<file path="config.mk">
export PLATFORM = asap7
export DESIGN_NAME = rb_flow_ctrl
export DESIGN_NICKNAME = d
export VERILOG_FILES = /design/src/rtl/rb_flow_ctrl.sv
export SDC_FILE = /design/constraint.sdc
export NUM_CORES = 1
export LEC_CHECK = 0
export BUFFER_PORTS_ARGS = -buffer_cell BUFx2_ASAP7_75t_R
export CORE_UTILIZATION = 45
export CORNER = BC
export DETAILED_ROUTE_END_ITERATION = 7
export PLACE_DENSITY = 0.86
export SYNTH_ARGS = -nofsm -noshare
export SYNTH_HDL_FRONTEND = slang
export SYNTH_SLANG_ARGS = --single-unit
</file>
<file path="constraint.sdc">
# times in ps, capacitances in fF
create_clock -name clock -period 560 [get_ports clock]
set_clock_uncertainty 20 [all_clocks]
set_input_delay 140 -clock clock [delete_from_list [all_inputs] [get_ports clock]]
set_output_delay 140 -clock clock [all_outputs]
set_load 5 [all_outputs]
</file>
<file path="src/rtl/rb_flow_ctrl.sv">
// rb_flow_ctrl: valid/ready adapter around a DEPTH-entry byte ring buffer that
// has no status flags and drops the pop when push and pop coincide. Tracks
// occupancy, arbitrates push/pop strobes fairly, and presents popped bytes
// through a one-entry output register.
module rb_flow_ctrl #(
  parameter int DEPTH  = 10,
  parameter int DATA_W = 8,
  parameter int CNT_W  = 4
) (
  input  logic              clock,
  input  logic              reset,
  input  logic              enable,
  input  logic              s_valid,
  output logic              s_ready,
  input  logic [DATA_W-1:0] s_data,
  output logic              m_valid,
  input  logic              m_ready,
  output logic [DATA_W-1:0] m_data,
  output logic              rb_enable,
  output logic              rb_push,
  output logic              rb_pop,
  output logic [DATA_W-1:0] rb_datain,
  input  logic [DATA_W-1:0] rb_dataout,
  output logic [CNT_W-1:0]  count,
  output logic              full,
  output logic              empty
);

  typedef enum logic [1:0] {IDLE, POP_WAIT, OUT_VALID} state_t;
  typedef enum logic {GRANT_POP, GRANT_PUSH} grant_t;

  state_t state, state_nxt;
  grant_t last_grant;
  logic   slot_free, want_pop, want_push;

  // Occupancy flags and request/grant decode; push and pop are mutually exclusive.
  always_comb begin
    full      = (count == CNT_W'(DEPTH));
    empty     = (count == '0);
    slot_free = (state == IDLE) | ((state == OUT_VALID) & m_ready);
    want_pop  = enable & ~empty & slot_free;
    want_push = enable & s_valid & ~full;
    // s_ready is built without s_valid: when a pop is pending and the last grant
    // went to push, the pop wins, so upstream is told not-ready up front.
    s_ready   = enable & ~full & ~(want_pop & (last_grant == GRANT_PUSH));
    rb_push   = s_valid & s_ready;
    rb_pop    = want_pop & ~(want_push & (last_grant == GRANT_POP));
    rb_enable = enable;
    rb_datain = s_data;
  end

  // State register.
  always_ff @(posedge clock or posedge reset) begin
    if (reset) state <= IDLE;
    else       state <= state_nxt;
  end

  // Next-state logic; POP_WAIT always advances so an in-flight byte is never lost.
  always_comb begin
    state_nxt = state;
    case (state)
      IDLE:      if (rb_pop) state_nxt = POP_WAIT;
      POP_WAIT:  state_nxt = OUT_VALID;
      OUT_VALID: if (m_ready) state_nxt = rb_pop ? POP_WAIT : IDLE;
      default:   state_nxt = IDLE;
    endcase
  end

  // Output decode from state.
  always_comb begin
    m_valid = (state == OUT_VALID);
  end

  // Occupancy counter, fairness history and output data register.
  always_ff @(posedge clock or posedge reset) begin
    if (reset) begin
      count      <= '0;
      last_grant <= GRANT_POP;
      m_data     <= '0;
    end else begin
      if (rb_push)     count <= count + CNT_W'(1);
      else if (rb_pop) count <= count - CNT_W'(1);
      if (rb_push)     last_grant <= GRANT_PUSH;
      else if (rb_pop) last_grant <= GRANT_POP;
      if (state == POP_WAIT) m_data <= rb_dataout;
    end
  end

endmodule

</file>
==> results of run 1 <==
-- synth_stat cells, drive strengths merged --
library cell / instances
AO22: 1
NAND2: 6
AND3: 3
AND4: 2
XNOR2: 3
DFFASRHQN: 15
INV: 17
AO32: 1
TIEHI: 1
OR4: 1
FA: 1
AOI21: 3
NOR2: 4
AO21: 10
BUF: 11
OA21: 8
AND2: 1
OR3: 3
-- cell type report --
| class | instances | share of cell area |
|---|---|---|
| Tie cell | 15 | 0.0421 |
| Inverter | 17 | 0.0478 |
| Multi-Input combinational cell | 47 | 0.314 |
| Sequential cell | 15 | 0.365 |
| Timing Repair Buffer | 31 | 0.145 |
| Clock buffer | 4 | 0.0187 |
| Tap cell | 36 | 0.0674 |
-- routing by layer --
metal / global-route usage / up-vias
M1: - / 339
M2: 0.112 / 479
M3: 0.110 / 72
M4: 0.0238 / 38
M5: 0.0352 / 0
M6: 0 / 0
M7: 0 / -
-- how the worst max path moves through the flow --
| stage | slack, ps | start | endpoint |
|---|---|---|---|
| after floorplan | 196 | m_ready | s_ready |
| after global placement | 162 | enable | rb_push |
| after detailed placement | 159 | enable | rb_push |
| after CTS | 159 | enable | rb_push |
| after global routing | 156 | enable | rb_push |
| final | 157 | enable | rb_push |
-- worst max-delay path, stage by stage --
cell and delay [ps]:
BUFx2 17, NAND2x1 10, OR4x2 34, AND4x2 19, BUFx2 21
-- per-stage QoR --
step	hold slack, ps	power (µW)
after CTS	21.6	267
after floorplan	19.5	215
final	21.3	266
after global routing	22.7	275
after detailed placement	21.7	246
after global placement	21.6	243
-- power by group --
| part | switching, µW | total [µW] | internal, µW |
|---|---|---|---|
| clock | 12.3 | 21.8 | 9.52 |
| sequential | 20.8 | 91.9 | 71.1 |
| combinational | 83.3 | 152 | 68.5 |
-- state kept, by name, summed over array words and instances (netlist names) --
register and flops:
state 2, count 4, last_grant 1, m_data 8
-- cells by family after synthesis --
kind of cell,after synthesis,share of synthesized area
flops,15,0.468
fa+ha+maj,1,0.0168
compound gates,23,0.188
other cells,1,0.00360
simple gates,20,0.156
xor+xnor,3,0.0408
buf+inv,28,0.127
==> results.json, run 1 <==
{
  "status": "finished clean",
  "ys_seq_elements": 15,
  "drt_pre_antenna_iters": 2,
  "grt_max_degree": 16,
  "worstPathMaxFanout": 6,
  "hold_path_end": "last_grant$_DFFE_PP0P_",
  "avgSynthCellArea_um2": 0.134,
  "placed_area_um2": 15.3,
  "grt_pass1_wl_um": 373,
  "gp_congestion": 0.522,
  "yosysWarnings": 1,
  "vias": 928,
  "drt-m2-wl_um": 68,
  "die_h_um": 7.20,
  "routed_wl_um": 231,
  "finalCritPeriodShare": 0.719,
  "cts.sinks": 15,
  "ys_seq_area_frac": 0.468,
  "peakVddDrop_mv": 6.19,
  "r2r_end": "count[2]$_DFFE_PP0P_",
  "rsz0062_at_grt": "no",
  "syn_to_final_growth_pct": 28.1,
  "nFillCells": 146,
  "clock_latency_ps": 31,
  "grt_usage": 0.0570,
  "synth_area_leaders": "DFFASRHQNx1 (47%), AO21x1 (7.2%), OA21x2 (6.7%), BUFx2 (6.6%), INVx1 (6.1%)",
  "p_per_area_nw_per_um2": 17100,
  "top_layer": "M5",
  "design_area_um2": 15.6,
  "ant_nets": 0,
  "required_ps": 400,
  "wl_per_cell_um": 1.40,
  "cts_tree": "built",
  "setup_ws_ps": 157,
  "die_area_um2": 51.8,
  "drc": 0,
  "m4_length_um": 24,
  "setup_violations": 0,
  "dp.cells": 161,
  "final_net_count": 152,
  "drv_cap": 0,
  "crit_type": "input port to output port",
  "cts_root_buffer": "BUFx2",
  "worstHoldPathCells": 1,
  "antenna_cells": 0,
  "fin_crit_ps": 403,
  "postCtsHoldBufs": 0,
  "cts_resized": 0,
  "vias_per_cell": 5.62,
  "core_area_um2": 24.9,
  "start_util": 0.488,
  "max_slew_margin": 0.717,
  "die_w_um": 7.20,
  "wl_m3_um": 117,
  "drv_slew": 0,
  "portBuffers": 31,
  "worstPathArrival_ps": 243,
  "synth_top_area_cell": "DFFASRHQNx1",
  "holdCritStartpoint": "last_grant$_DFFE_PP0P_",
  "synth_top_area_share": 0.468,
  "rr_worst_depth": 8,
  "timing.setup.tns_ps": 0,
  "grt_pass1_vias": 832,
  "regArea_um2": 5.69,
  "regToRegStartpoint": "state[1]$_DFFE_PP0P_",
  "utilization": 0.625,
  "ios": 48,
  "rows": 18,
  "clock_path_buffers": 2,
  "layoutNonFillerInstCount": 165,
  "worst_setup_path_end_kind": "output port",
  "start_kind": "input port",
  "synth_cell_types": 21,
  "drive_gt1_frac": 0.395,
  "p_leak_uw": 0.00715,
  "drtIter0Drc": 26,
  "mostFrequentLayoutCell": "BUFx2",
  "hpwl_um": 190,
  "hold_path_class": "flip-flop to flip-flop",
  "clkTransAtPathRegs_ps": 19,
  "place_ws_ps": 159,
  "hold_viol": 0,
  "rrSetupSlack_ps": 297,
  "synthCells": 91,
  "postCtsSetupBuffers": 0,
  "h-tree-depth": 1,
  "grt_remaining_overflow": 0,
  "tightestPinTransition_ps": 90.4,
  "layout_common_cells": "BUFx2 (35), INVx1 (17), DFFASRHQNx1 (15), TIEHIx1 (15), AO21x1 (10)",
  "cts_buffers": 3,
  "multiInputGateArea_um2": 4.88,
  "synth_area_um2": 12.2,
  "max_freq_ghz": 2.48
}
Power figures use the tool's default switching activity.
==> run 2: changes to the inputs <==
clock period = 420 ps   (was 560 ps; I/O delays follow)
==> run 2 against run 1 <==
Against the previous run: flip-flop and latch count stayed put; sequential power is 34% higher; routed wire length is 1.3% higher; largest power group unchanged.
==> results.json, run 2 (synthesis results as in run 1) <==
{
  "worstPathArrival_ps": 207,
  "setup_ws_ps": 88.4,
  "layout_common_cells": "BUFx2 (34), INVx1 (17), DFFASRHQNx1 (15), TIEHIx1 (15), AO21x1 (10)",
  "cts_resized": 0,
  "largestRegisters": "m_data x8, count x4, state x2",
  "die_w_um": 7.20,
  "worstPathMaxFanout": 6,
  "vias_per_cell": 5.61,
  "drtIter0Drc": 62,
  "mostFrequentLayoutCell": "BUFx2",
  "drc": 0,
  "pwr-share-comb": 0.549,
  "gp_congestion": 0.522,
  "p_sw_frac": 0.425,
  "place_ws_ps": 89.8,
  "start_kind": "input port",
  "crit_type": "input port to output port",
  "vias": 925,
  "grt_usage": 0.0604,
  "ant_nets": 0,
  "pwr-share-seq": 0.333,
  "largest_reg_flops": 8,
  "routed_wl_um": 234,
  "p_per_area_nw_per_um2": 23400,
  "design_area_um2": 15.7,
  "required_ps": 295,
  "drt-m2-wl_um": 72,
  "p_leak_uw": 0.00733,
  "rsz0062_at_grt": "no",
  "max_slew_margin": 0.711,
  "rows": 18,
  "layoutNonFillerInstCount": 165,
  "syn_to_final_growth_pct": 29.4,
  "hold_viol": 0,
  "status": "finished clean",
  "clock_path_buffers": 2,
  "drv_slew": 0,
  "drv_cap": 0,
  "wl_m3_um": 110,
  "setup_violations": 0,
  "tightestPinTransition_ps": 92.3,
  "clkTransAtPathRegs_ps": 20,
  "rrSetupSlack_ps": 157,
  "clock_latency_ps": 32,
  "intPower_uw": 212,
  "switchingPower_uw": 157,
  "drive_gt1_frac": 0.395,
  "hpwl_um": 194,
  "grt_max_degree": 16,
  "cts_buffers": 3,
  "portBuffers": 31,
  "nFillCells": 131,
  "grt_remaining_overflow": 0,
  "postCtsSetupBuffers": 0,
  "die_area_um2": 51.8,
  "grt_pass1_wl_um": 394,
  "power_frac_clock": 0.118,
  "final_net_count": 152,
  "cts.sinks": 15,
  "timing.setup.tns_ps": 0,
  "peakVddDrop_mv": 8.34,
  "h-tree-depth": 1,
  "m4_length_um": 22,
  "regMostFlops": "m_data",
  "postCtsHoldBufs": 0,
  "hold_path_class": "flip-flop to flip-flop",
  "antenna_cells": 0,
  "cts_root_buffer": "BUFx2",
  "max_freq_ghz": 3.02,
  "top_layer": "M5",
  "cts_tree": "built",
  "drt_pre_antenna_iters": 4,
  "placed_area_um2": 15.3,
  "die_h_um": 7.20,
  "wl_per_cell_um": 1.42,
  "dp.cells": 161,
  "utilization": 0.631,
  "ios": 48,
  "core_area_um2": 24.9,
  "fin_crit_ps": 332,
  "finalCritPeriodShare": 0.790,
  "start_util": 0.488,
  "worst_setup_path_end_kind": "output port",
  "grt_pass1_vias": 876
}
-- run 2: layout make-up --
cell class              count  area [µm²]  share of cell area
tie cells                  15       0.656              0.0417
flip-flops and latches     15        5.69               0.361
multi-input cells          47        4.88               0.310
clock buffers               4       0.452              0.0287
inverters                  17       0.744              0.0473
repair buffers             31        2.26               0.144
well taps                  36        1.05              0.0667
-- run 2: metal layers --
metal,global-route usage,vias up
M1,-,340
M2,0.121,477
M3,0.107,70
M4,0.0238,38
M5,0.0486,0
M6,0,0
M7,0,-
-- run 2: path summary, 6_finish.rpt --
kind                                         from                     end  cells after the start
setup / recovery                           enable                 rb_push                      5
hold / removal             last_grant$_DFFE_PP0P_  last_grant$_DFFE_PP0P_                      1
setup reg to reg             state[1]$_DFFE_PP0P_    count[2]$_DFFE_PP0P_                      8
hold reg to reg            last_grant$_DFFE_PP0P_  last_grant$_DFFE_PP0P_                      1
max in group asynchronous                   reset   m_data[0]$_DFFE_PP0P_                      2
min in group asynchronous                   reset    count[2]$_DFFE_PP0P_                      2
-- run 2: power by group through the flow --
stage          sequential [µW]  combinational (µW)  clock [µW]
3_3_place_gp               124                 200           0
5_1_grt                    125                 211        46.1
3_5_place_dp               124                 203           0
4_1_cts                    123                 204        43.8
2_1_floorplan              118                 170           0
6_report                   123                 202        43.4
-- run 2: metrics by stage --
| stage | hold WS (ps) | total power, µW |
|---|---|---|
| finish | 22.2 | 368 |
| CTS | 22.2 | 370 |
| global route | 23.4 | 381 |
| detailed placement | 21.8 | 327 |
| global placement | 21.6 | 324 |
| floorplan | 19.5 | 287 |
-- run 2: worst max-delay path: stages --
cell and delay (ps):
BUFx2 17, NAND2x1 10, OR4x2 34, AND4x2 19
BUFx2 20
